**config.mk**
```make
export PLATFORM = asap7
export DESIGN_NAME = prog_loader_flat
export DESIGN_NICKNAME = d
export VERILOG_FILES = /design/src/rtl/prog_loader_if.sv /design/src/rtl/prog_loader.sv /design/src/flat_wrapper.sv
export SDC_FILE = /design/constraint.sdc
export NUM_CORES = 1
export LEC_CHECK = 0
export ABC_AREA = 1
export BUFFER_PORTS_ARGS = -buffer_cell BUFx4_ASAP7_75t_R
export CAP_MARGIN = 30
export CORE_MARGIN = 1.2
export CORE_UTILIZATION = 25
export CORNER = TC
export CTS_CLUSTER_DIAMETER = 8
export DETAILED_ROUTE_END_ITERATION = 12
export PLACE_DENSITY = 0.47
export SYNTH_ARGS = -nofsm -noshare
export SYNTH_HDL_FRONTEND = slang
export SYNTH_SLANG_ARGS = --single-unit
```
**constraint.sdc**
```tcl
# times in ps, capacitances in fF
create_clock -name clk -period 320 [get_ports clk]
set_input_delay 64 -clock clk [delete_from_list [all_inputs] [get_ports clk]]
set_output_delay 64 -clock clk [all_outputs]
set_load 0.5 [all_outputs]
```
**src/rtl/prog_loader_if.sv**
```systemverilog
// Byte-stream handshake and program-memory port of the program loader.
// The loader attaches through the slave modport; the stream source / memory side uses master.
interface prog_loader_if #(
    parameter int DATA_SIZE = 16,
    parameter int ADDR_SIZE = 4
);
    logic [7:0]           byte_in;
    logic                 byte_valid;
    logic                 byte_ready;
    logic                 mem_w;
    logic [ADDR_SIZE-1:0] mem_addr;
    logic [DATA_SIZE-1:0] mem_data_wr;

    modport master (
        output byte_in,
        output byte_valid,
        input  byte_ready,
        input  mem_w,
        input  mem_addr,
        input  mem_data_wr
    );

    modport slave (
        input  byte_in,
        input  byte_valid,
        output byte_ready,
        output mem_w,
        output mem_addr,
        output mem_data_wr
    );
endinterface

```
**src/rtl/prog_loader.sv**
```systemverilog
// Assembles a big-endian byte stream into instruction words and writes them to program
// memory from address 0, holding the core while loading and passing fetch addresses when idle.
//
// state      | meaning
// -----------+---------------------------------------------------------
// ST_IDLE    | memory port belongs to the core; waiting for start
// ST_COLLECT | accepting bytes of the current word
// ST_WRITE   | one-cycle write of the assembled word at word_cnt
// ST_DONE    | one-cycle done pulse, then back to idle
module prog_loader #(
    parameter int DATA_SIZE = 16,
    parameter int ADDR_SIZE = 4
) (
    input  logic                 clk,
    input  logic                 rstn,
    input  logic                 start,
    input  logic [ADDR_SIZE:0]   len,
    input  logic [ADDR_SIZE-1:0] cpu_addr,
    output logic                 cpu_hold,
    output logic                 done,
    prog_loader_if.slave         bus
);
    localparam int BPW = DATA_SIZE / 8;
    localparam int BCW = (BPW > 1) ? $clog2(BPW) : 1;
    localparam logic [ADDR_SIZE:0] CAP = (ADDR_SIZE+1)'(2 ** ADDR_SIZE);

    typedef enum logic [1:0] {
        ST_IDLE    = 2'd0,
        ST_COLLECT = 2'd1,
        ST_WRITE   = 2'd2,
        ST_DONE    = 2'd3
    } state_t;

    state_t               state, state_nxt;
    logic [ADDR_SIZE:0]   len_r;
    logic [ADDR_SIZE:0]   word_cnt;
    logic [BCW-1:0]       byte_cnt;
    logic [DATA_SIZE-1:0] asm_word;

    logic [ADDR_SIZE:0]   len_clamped;
    logic [DATA_SIZE-1:0] byte_ext;
    logic                 last_byte;
    logic                 last_word;

    // Clamp so the session never wraps back onto already-written low addresses.
    assign len_clamped = (len > CAP) ? CAP : len;
    assign byte_ext    = DATA_SIZE'(bus.byte_in);
    assign last_byte   = (byte_cnt == BCW'(BPW - 1));
    assign last_word   = (word_cnt == len_r - 1'b1);

    always_ff @(posedge clk or negedge rstn) begin
        if (!rstn) begin
            state <= ST_IDLE;
        end else begin
            state <= state_nxt;
        end
    end

    always_ff @(posedge clk or negedge rstn) begin
        if (!rstn) begin
            len_r    <= '0;
            word_cnt <= '0;
            byte_cnt <= '0;
            asm_word <= '0;
        end else begin
            case (state)
                ST_IDLE: begin
                    if (start) begin
                        len_r    <= len_clamped;
                        word_cnt <= '0;
                        byte_cnt <= '0;
                    end
                end
                ST_COLLECT: begin
                    // byte_ready is high throughout COLLECT, so valid alone completes the handshake.
                    if (bus.byte_valid) begin
                        asm_word <= (asm_word << 8) | byte_ext;
                        byte_cnt <= last_byte ? '0 : byte_cnt + 1'b1;
                    end
                end
                ST_WRITE: begin
                    if (!last_word) begin
                        word_cnt <= word_cnt + 1'b1;
                    end
                end
                default: ;
            endcase
        end
    end

    always_comb begin
        state_nxt = state;
        case (state)
            ST_IDLE: begin
                if (start) begin
                    state_nxt = (len_clamped == '0) ? ST_DONE : ST_COLLECT;
                end
            end
            ST_COLLECT: begin
                if (bus.byte_valid && last_byte) begin
                    state_nxt = ST_WRITE;
                end
            end
            ST_WRITE: begin
                state_nxt = last_word ? ST_DONE : ST_COLLECT;
            end
            ST_DONE: begin
                state_nxt = ST_IDLE;
            end
            default: state_nxt = ST_IDLE;
        endcase
    end

    always_comb begin
        bus.byte_ready  = 1'b0;
        bus.mem_w       = 1'b0;
        bus.mem_addr    = word_cnt[ADDR_SIZE-1:0];
        bus.mem_data_wr = asm_word;
        cpu_hold        = 1'b1;
        done            = 1'b0;
        case (state)
            ST_IDLE: begin
                bus.mem_addr = cpu_addr;
                cpu_hold     = 1'b0;
            end
            ST_COLLECT: bus.byte_ready = 1'b1;
            ST_WRITE:   bus.mem_w      = 1'b1;
            ST_DONE:    done           = 1'b1;
            default: ;
        endcase
    end
endmodule

```
**src/flat_wrapper.sv**
```systemverilog
// flat-port wrapper written by rule: the top's interface ports become plain ports
module prog_loader_flat 
#(
    parameter int DATA_SIZE = 16,
    parameter int ADDR_SIZE = 4
)
  (clk, rstn, start, len, cpu_addr, cpu_hold, done, bus_byte_in, bus_byte_valid, bus_byte_ready, bus_mem_w, bus_mem_addr, bus_mem_data_wr);
  prog_loader_if #(.DATA_SIZE(DATA_SIZE), .ADDR_SIZE(ADDR_SIZE)) bus_i ();
  input  logic clk;
  input  logic rstn;
  input  logic start;
  input  logic [ADDR_SIZE:0] len;
  input  logic [ADDR_SIZE-1:0] cpu_addr;
  output logic cpu_hold;
  output logic done;
  input wire logic [$bits(bus_i.byte_in)-1:0] bus_byte_in;
  input wire logic [$bits(bus_i.byte_valid)-1:0] bus_byte_valid;
  output wire logic [$bits(bus_i.byte_ready)-1:0] bus_byte_ready;
  output wire logic [$bits(bus_i.mem_w)-1:0] bus_mem_w;
  output wire logic [$bits(bus_i.mem_addr)-1:0] bus_mem_addr;
  output wire logic [$bits(bus_i.mem_data_wr)-1:0] bus_mem_data_wr;
  assign bus_i.byte_in = bus_byte_in;
  assign bus_i.byte_valid = bus_byte_valid;
  assign bus_byte_ready = bus_i.byte_ready;
  assign bus_mem_w = bus_i.mem_w;
  assign bus_mem_addr = bus_i.mem_addr;
  assign bus_mem_data_wr = bus_i.mem_data_wr;
  prog_loader #(.DATA_SIZE(DATA_SIZE), .ADDR_SIZE(ADDR_SIZE)) u_core (.clk(clk), .rstn(rstn), .start(start), .len(len), .cpu_addr(cpu_addr), .cpu_hold(cpu_hold), .done(done), .bus(bus_i));
endmodule
```
Word-level counts from Yosys, hierarchy flattened

Index checks and enable logic that the tools add are counted.

Add/sub/neg operators: 3
Multipliers: 0
Div/mod/pow operators: 0
Order comparisons: 1
Equality and inequality tests: 8
Shifts and indexed selects: 0
Muxes and demuxes: 18
Bitwise operators: 1
Reduce and logical (&&, ||, !) cells: 10

Operators by type and width:

| cell                                                 | count |
|---|---|
| bitwise OR 16 x 8 -> 16 bit                          | 1 |
| 2-to-1 mux 5 bit                                     | 3 |
| case mux 5 bit (2 select lines)                      | 1 |
| 2-to-1 mux 2 bit                                     | 4 |
| case mux 2 bit (4 select lines)                      | 1 |
| 2-to-1 mux 1 bit                                     | 7 |
| != test 2 bit, second input constant                 | 3 |
| AND reduction 2 bit                                  | 3 |
| AND reduction 3 bit                                  | 2 |
| adder 5 x 1 -> 5 bit, second input constant          | 1 |
| == test 5 bit                                        | 1 |
| greater-than comparator 5 bit, second input constant | 1 |
| logical NOT 5 bit                                    | 1 |
| subtractor 5 x 1 -> 5 bit, second input constant     | 1 |
| == test 2 bit, second input constant                 | 2 |
| 2-to-1 mux 4 bit                                     | 1 |
| nonzero test 2 bit                                   | 2 |
| == test 2 x 1 -> 1 bit, second input constant        | 1 |
| logical NOT 2 bit                                    | 1 |
| != test 2 x 1 -> 1 bit, second input constant        | 1 |
| case mux 1 bit (2 select lines)                      | 1 |
| adder 1 bit, second input constant                   | 1 |
| logical AND 1 bit                                    | 1 |

Bits in registers: 29
Bits in latches: 0
Bits in writable memories: 0
Bits in read-only memories: 0
Input port bits: 21
Logic and storage cells: 46
Memories kept: 0

Longest topological paths before layout

Gate-level depths: netlist (run 1).

Word-level depth: 6
Mapped depth: 9
Mapped depth without buffers: 9

Worst setup path before layout (run 1)

No wires, ideal clock.

Path type: flip-flop to flip-flop
Start point: reg u_core.word_cnt[4]
End point: reg u_core.word_cnt[0]
Setup time: 22.9 ps
Arrival: 227.6 ps
Data required time: 297.1 ps
Setup slack: 69.5 ps
Stages on the path, launching flop included: 9
Buffers on the path: 0
Period minus slack after synthesis: 250.5 ps
Path through: DFFASRHQNx1 -> XOR2x1 -> NOR2x1 -> INVx1 -> NAND2x1 -> NAND2x1 -> OAI21x1 -> NAND2x1 -> NAND2x1

Cells in the longest elaborated chain, start to end: 3

Ends and longest elaborated chain:

| item                                 | RTL line          | RTL |
|---|---|---|
| from (decl)                          | prog_loader.sv:36 | `logic [ADDR_SIZE:0] word_cnt;` |
| from (signal assigned)               | prog_loader.sv:83 | `word_cnt <= word_cnt + 1'b1;` |
| == test 5 bit                        | prog_loader.sv:49 | `assign last_word = (word_cnt == len_r - 1'b1);` |
| != test 2 bit (no source line)       | --                |  |
| AND reduction 3 bit (no source line) | --                |  |

No other way between the ends.
A chain may end at the register's enable or synchronous reset.

Worst setup path after layout (run 1)

Start point: reg u_core.state[0]
End point: out bus_mem_addr[2]

Cells in the longest elaborated chain, start to end: 2

Ends and longest elaborated chain:

| item                   | RTL line           | RTL |
|---|---|---|
| from (decl)            | prog_loader.sv:34  | `state_t state, state_nxt;` |
| from (signal assigned) | prog_loader.sv:55  | `state <= state_nxt;` |
| logical NOT 2 bit      | prog_loader.sv:121 | `case (state)` |
| 2-to-1 mux 4 bit       | prog_loader.sv:121 |  |
| to (decl)              | flat_wrapper.sv:20 | `output wire logic [$bits(bus_i.mem_addr)-1:0] bus_mem_addr;` |

No other way between the ends.

==> results of run 1 <==
-- cell usage after synthesis --
library cell and instances:
NOR2x1 27, BUFx3 5, OR2x2 1, AND3x1 12
INVx3 1, NAND2x1 27, BUFx2 2, TIEHIx1 1
AOI21x1 10, OA21x2 1, OR3x1 2, NAND3x1 2
AO22x1 4, NOR2x2 4, AO21x1 24, INVx1 37
AND2x2 1, NAND3x2 1, OR5x1 1, XOR2x1 2
OAI21x1 7, XNOR2x2 1, DFFASRHQNx1 29, XNOR2x1 1
BUFx12f 2, NAND2x2 1, INVx2 2
-- registers in the layout, summed over array words and instances (netlist names) --
register,count
u_core.len_r,5
u_core.word_cnt,5
u_core.bus.mem_data_wr,16
u_core.byte_cnt,1
u_core.state,2
-- layout make-up --
cell class	count	share of cell area (%)
clock buffer	7	1.75
clock inverter	1	0.209
inverter	40	5.17
multi-input combinational	129	37.1
sequential	29	31.4
tap	74	6.17
tie	29	3.63
timing repair buffer	50	14.5
-- cell families (layout without fill, tap and decap cells) --
| logic type | count (synthesis) | in the layout | synth area share [%] |
|---|---|---|---|
| xor gates and xnor gates | 4 | 4 | 2.54 |
| and+or+nand+nor | 79 | 79 | 28.2 |
| DFF | 29 | 29 | 40.8 |
| other | 1 | 29 | 0.162 |
| AOI/OAI and AO/OA | 46 | 46 | 17.5 |
| buffers and inverters | 49 | 98 | 10.8 |
-- per-layer routing --
metal  global-route usage [%]  vias up
M1                          -      760
M2                       9.93     1002
M3                       8.16       75
M4                       1.45       35
M5                       2.04        0
M6                          0        0
M7                          0        -
-- power by group through the flow --
stage | sequential, mW | combinational (mW) | clock (mW)
after floorplan | 0.200 | 0.311 | 0
after global placement | 0.223 | 0.375 | 0
after detailed placement | 0.224 | 0.374 | 0
after CTS | 0.220 | 0.375 | 0.0724
after global routing | 0.221 | 0.401 | 0.0765
final | 0.217 | 0.378 | 0.0692
-- metrics by stage --
step / hold slack [ps] / area [um^2]
6_report: 20.6 / 35.0
5_1_grt: 17.2 / 35.0
4_1_cts: 19.4 / 34.8
3_5_place_dp: 65.2 / 34.1
3_3_place_gp: 64.6 / 34.1
2_1_floorplan: 42.8 / 28.2
-- critical path, cell delays in order, from the launching register on --
cell         delay, ps
DFFASRHQNx1         80
AND2x2              35
INVx1               22
AO21x1              25
BUFx4               23
-- final timing paths --
path / start / endpoint / cells after the start / slack [ps]
setup / recovery: u_core.state[0]$_DFFE_PN0P_ / bus_mem_addr[2] / 4 / 20
hold / removal: rstn / u_core.word_cnt[2]$_DFFE_PN0P_ / 1 / 21
setup reg to reg: u_core.len_r[0]$_DFFE_PN0P_ / u_core.word_cnt[4]$_DFFE_PN0P_ / 8 / 29
hold reg to reg: u_core.byte_cnt$_DFFE_PN0P_ / u_core.byte_cnt$_DFFE_PN0P_ / 1 / 64
max in group asynchronous: rstn / u_core.bus.mem_data_wr[3]$_DFFE_PN0P_ / 1 / 274
min in group clk: len[2] / u_core.len_r[2]$_DFFE_PN0P_ / 2 / 36
==> metrics.md, run 1 <==
| Metric | Value |
|---|---|
| Outcome | `complete, no violations` |
| Worst-Margin Slew | `around 100 ps` |
| Rows | `37` |
| Comb pwr share | `roughly 57%` |
| Die area | `roughly 160 um^2` |
| Sw frac | `between 40% and 50%` |
| #FFs+latches synth | `29` |
| Min Clock Period, post-route | `about 300 ps` |
| Root buf cell | `BUFx2` |
| CTS Sinks | `29` |
| Post-synth cell types | `27` |
| Pin count of the biggest net entering global routing | `34` |
| Fin util | `33.9%` |
| Non-filler cells, final | `between 300 and 400` |
| Post-CTS Setup Repair Bufs | `0` |
| Fill cell count | `about 550` |
| Drt wl/cell | `1.57 um` |
| 1st-pass router iterations | `3` |
| Initial Util | `roughly a quarter` |
| N_diodes | `0` |
| Area of the multi-input gates | `13.0 um^2` |
| DP Cell Count | `approximately 350` |
| Top Metal Used | `M5` |
| Clk slew on worst S/H paths | `around 29 ps` |
| Layout Nets | `305` |
| Power density cells | `19000 mW/mm^2` |
| Final ANT Viol Nets | `0` |
| Sequential share of power | `about a third` |
| Clk pwr share | `10.4%` |
| Slack of the critical path | `between 15 and 20 ps` |
| Most frequent cells in the layout | `BUFx4, INVx1, DFFASRHQNx1, TIEHIx1` |
| Maximum vdd drop | `between 0.003 and 0.004 V` |
| Avg Cell Area, Syn | `roughly 0.13 um^2` |
| Fin Setup TNS | `0 ps` |
| Layout area overhead | `29.8%` |
| Area of the mapped netlist | `approximately 27 um^2` |
| Top cell type's share of synthesized area | `between 40% and 50%` |
| Drt total wl | `approximately 560 um` |
| Clock Path Buffers | `2` |
| Hold Crit Class | `in -> async` |
| DRC errors left | `0` |
| Num ports | `45` |
| Internal power | `approximately 0.38 mW` |
| Sequential area share after synthesis | `40.8%` |
| Clock Skews | `approximately 4.1 ps` |
| Total Routing Usage GR | `4.39%` |
| Net Sw Power | `0.280 mW` |
| Critical path type | `reg -> out` |
| Wl on M2 | `between 200 and 250 um` |
| F_max | `~3.3 GHz` |
| DR WL M4 | `approximately 35 um` |
| Setup crit end kind | `output pin` |
| Post-CTS Hold Buffers | `0` |
| M3 wire len | `roughly 260 um` |
| RSZ-0062 raised after global routing | `no` |
| First-pass GRT wire length | `about 900 um` |
| Max Slew Vio Count | `0` |
| Final setup violation count | `0` |
| Port bufs | `44` |
| Die X | `about 13 um` |
| Yosys top cell by area | `DFFASRHQNx1` |
| Post-CTS resize count | `0` |
| Iter 0 DRT Violations | `34` |
| Most common cell after layout, fill and taps aside | `BUFx4` |
| Placeable Area | `103 um^2` |
| Final Cycle Share | `between 90% and 100%` |
| Vias per cell | `about 5.2` |
| WP data required | `between 200 and 300 ps` |
| Worst setup SP type | `register` |
| CTS tree | `done` |
| Seq. cell area | `11.0 um^2` |
| Num CTS Buffers | `5` |
| Die H | `~13 um` |
| Setup Slack @ Placement | `34.1 ps` |
| H-tree levels | `2` |
| Endpoints failing hold | `0` |
| Synth Warn # | `1` |
| Crit path max fanout | `5` |
| Number of global-route vias before repair | `about 1800` |
| Rel. slew slack | `about two thirds` |
| Worst EP arrival | `about 240 ps` |
| GPL Wtd Cong | `between 0.5 and 0.6` |
| Global route overflow | `0` |
| HPWL after DPL | `~440 um` |
| Clock latency on the worst-skew pair | `approximately 50 ps` |
| Vias | `approximately 1900` |
| Final Total Pwr | `between 0.6 and 0.7 mW` |
| Ratio of cells with drive above 1 in the final layout | `between 20% and 30%` |
| Max cap viols | `0` |
| Area contributors post-synth | `DFFASRHQNx1, NAND2x1, NOR2x1, AO21x1, INVx1` |
| Post-synthesis cell count | `around 210` |
| Leak pwr | `about 24 nW` |
Power figures use the tool's default switching activity.
==> run 2, diff against run 1 <==
SETUP_SLACK_MARGIN = 30.0   (was not set)
==> run 2 against run 1 <==
  * Sequential share of layout area is 0.70 points lower
  * Setup slack better by 16 ps
  * Global-route usage hardly changed
  * Fmax is 5.5% higher
  * Via count is 2.8% higher
  * Hold slack worse by 0.32 ps
  * Clock skew is 0.11 ps higher
  * Clock power hardly changed
  * Highest routed layer unchanged
  * Critical path depth stayed put
==> metrics.md, run 2 (synthesis results as in run 1) <==
| Metric | Value |
|---|---|
| Die H | `12.8 um (unchanged)` |
| M3 wire len | `262 um (was 259 um)` |
| Final setup violation count | `0 (unchanged)` |
| Crit path max fanout | `5 (unchanged)` |
| Number of global-route vias before repair | `1841 (was 1822)` |
| Crit path buf inv count | `2 (unchanged)` |
| Worst EP arrival | `220 ps (was 236 ps)` |
| Num CTS Buffers | `5 (unchanged)` |
| Area of the multi-input gates | `13.0 um^2 (unchanged)` |
| CTS Sinks | `29 (unchanged)` |
| Layout area overhead | `32.8% (was 29.8%)` |
| Pin count of the biggest net entering global routing | `34 (unchanged)` |
| DR WL M4 | `37 um (was 35 um)` |
| Critical Path Stages | `4 (unchanged)` |
| DRC errors left | `0 (unchanged)` |
| Worst R2R Setup Slack | `45 ps (was 29 ps)` |
| F_max | `3.52 GHz (was 3.33 GHz)` |
| Global route overflow | `0 (unchanged)` |
| Die X | `12.8 um (unchanged)` |
| Largest register FFs | `16 (unchanged)` |
| Final Cycle Share | `88.9% (was 93.8%)` |
| N_diodes | `0 (unchanged)` |
| First-pass GRT wire length | `909 um (was 902 um)` |
| CP delay by family, top | `flip-flops (unchanged)` |
| Min Clock Period, post-route | `284 ps (was 300 ps)` |
| Clk slew on worst S/H paths | `29 ps (about the same)` |
| Max Slew Vio Count | `0 (unchanged)` |
| GPL Wtd Cong | `0.528 (unchanged)` |
| Root buf cell | `BUFx2 (unchanged)` |
| WP data required | `256 ps (about the same)` |
| Worst-Margin Slew | `74.8 ps (was 102 ps)` |
| R2r startpoint | `u_core.word_cnt[3]$_DFFE_PN0P_ (was u_core.len_r[0]$_DFFE_PN0P_)` |
| Reg2Reg Depth | `9 (was 8)` |
| Vias per cell | `5.26 (was 5.21)` |
| Clock Path Buffers | `2 (unchanged)` |
| Leak pwr | `25.0 nW (was 23.6 nW)` |
| Final ANT Viol Nets | `0 (unchanged)` |
| Seq. cell area | `11.0 um^2 (unchanged)` |
| Slowest CP cell | `DFFASRHQNx1 (unchanged)` |
| H-tree levels | `2 (unchanged)` |
| 1st-pass router iterations | `3 (unchanged)` |
| Maximum vdd drop | `0.00325 V (was 0.00321 V)` |
| Initial Util | `26.1% (unchanged)` |
| Worst Setup SP | `u_core.state[0]$_DFFE_PN0P_ (unchanged)` |
| Layout Nets | `312 (was 305)` |
| Drt wl/cell | `1.56 um (was 1.57 um)` |
| Post-CTS Hold Buffers | `0 (unchanged)` |
| Most frequent cells in the layout | `BUFx4, INVx1, DFFASRHQNx1, TIEHIx1 (unchanged)` |
| Hold Crit Class | `in -> async (unchanged)` |
| HPWL after DPL | `442 um (unchanged)` |
| Power density cells | `19200 mW/mm^2 (was 19000 mW/mm^2)` |
| Total Routing Usage GR | `4.43% (was 4.39%)` |
| Max cap viols | `0 (unchanged)` |
| Critical path type | `reg -> out (unchanged)` |
| Clock latency on the worst-skew pair | `51 ps (about the same)` |
| Drt total wl | `571 um (was 564 um)` |
| Port bufs | `44 (unchanged)` |
| RSZ-0062 raised after global routing | `yes (was no)` |
| Outcome | `complete, no violations (unchanged)` |
| Clock Skews | `4.19 ps (was 4.08 ps)` |
| Num ports | `45 (unchanged)` |
| Die area | `163 um^2 (unchanged)` |
| Ordered cell list for the critical path | `BUFx3 -> AND3x1 -> AO21x1 -> BUFx4f (was AND2x2 -> INVx1 -> AO21x1 -> BUFx4)` |
| Worst setup SP type | `register (unchanged)` |
| Placeable Area | `103 um^2 (unchanged)` |
| Fill cell count | `552 (was 551)` |
| CP Capture Point | `bus_mem_addr[2] (unchanged)` |
| Wl on M2 | `240 um (was 238 um)` |
| Vias | `1924 (was 1872)` |
| CTS tree | `done (unchanged)` |
| Critical R2R Capture | `u_core.word_cnt[1]$_DFFE_PN0P_ (was u_core.word_cnt[4]$_DFFE_PN0P_)` |
| Rows | `37 (unchanged)` |
| WHS | `20.3 ps (was 20.6 ps)` |
| Rel. slew slack | `76.6% (was 68.3%)` |
| Iter 0 DRT Violations | `42 (was 34)` |
| Ratio of cells with drive above 1 in the final layout | `27.7% (was 24.9%)` |
| Fin Setup TNS | `0 ps (unchanged)` |
| Setup crit end kind | `output pin (unchanged)` |
| Most common cell after layout, fill and taps aside | `BUFx4 (unchanged)` |
| Endpoints failing hold | `0 (unchanged)` |
| Max incr delay on CP | `77 ps (was 80 ps)` |
run 2: how the worst min path moves through the flow:
stage / cells past startpoint / slack [ps] / endpoint
finish: 1 / 20 / u_core.word_cnt[4]$_DFFE_PN0P_
detailed placement: 1 / 65 / u_core.byte_cnt$_DFFE_PN0P_
floorplan: 0 / 43 / u_core.bus.mem_data_wr[0]$_DFFE_PN0P_
CTS: 1 / 19 / u_core.word_cnt[4]$_DFFE_PN0P_
global placement: 1 / 65 / u_core.byte_cnt$_DFFE_PN0P_
global route: 1 / 17 / u_core.word_cnt[4]$_DFFE_PN0P_
run 2: final cells by class:
type / instances / area share [%]
Tap cell: 74 / 6.03
Clock inverter: 1 / 0.204
Multi-Input combinational cell: 129 / 36.3
Tie cell: 29 / 3.55
Timing Repair Buffer: 57 / 16.3
Clock buffer: 7 / 1.71
Sequential cell: 29 / 30.7
Inverter: 40 / 5.18
run 2: timing repair:
action,CTS,global route
setup buffers,3,6
endpoints found under the setup margin,7,11
gates resized for setup,5,3
pin swaps,3,2
run 2: metrics by stage:
step	cell area, um^2	total power [mW]	setup slack, ps	util, %	instances
global route	35.8	0.721	23.4	34.7	366
detailed placement	34.1	0.597	34.1	33.1	349
finish	35.8	0.687	35.5	34.7	366
global placement	34.1	0.597	39.9	33.1	349
CTS	35.1	0.678	29.2	34.1	360
floorplan	28.2	0.510	69.5	-	236
run 2: power breakdown:
group / total (mW) / leakage [nW] / switching, mW / internal, mW
Combinational: 0.417 / 19.5 / 0.209 / 0.208
Clock: 0.0691 / 0.725 / 0.0385 / 0.0305
Sequential: 0.200 / 4.75 / 0.0393 / 0.161
Total: 0.687 / 25.0 / 0.287 / 0.400
run 2: layer usage:
layer	GRT usage (%)	share of wire, %	up-vias
M7	0	0	-
M6	0	0	0
M5	2.09	5.4	0
M4	1.45	6.5	35
M3	8.25	46	81
M2	9.97	42	1034
M1	-	-	774
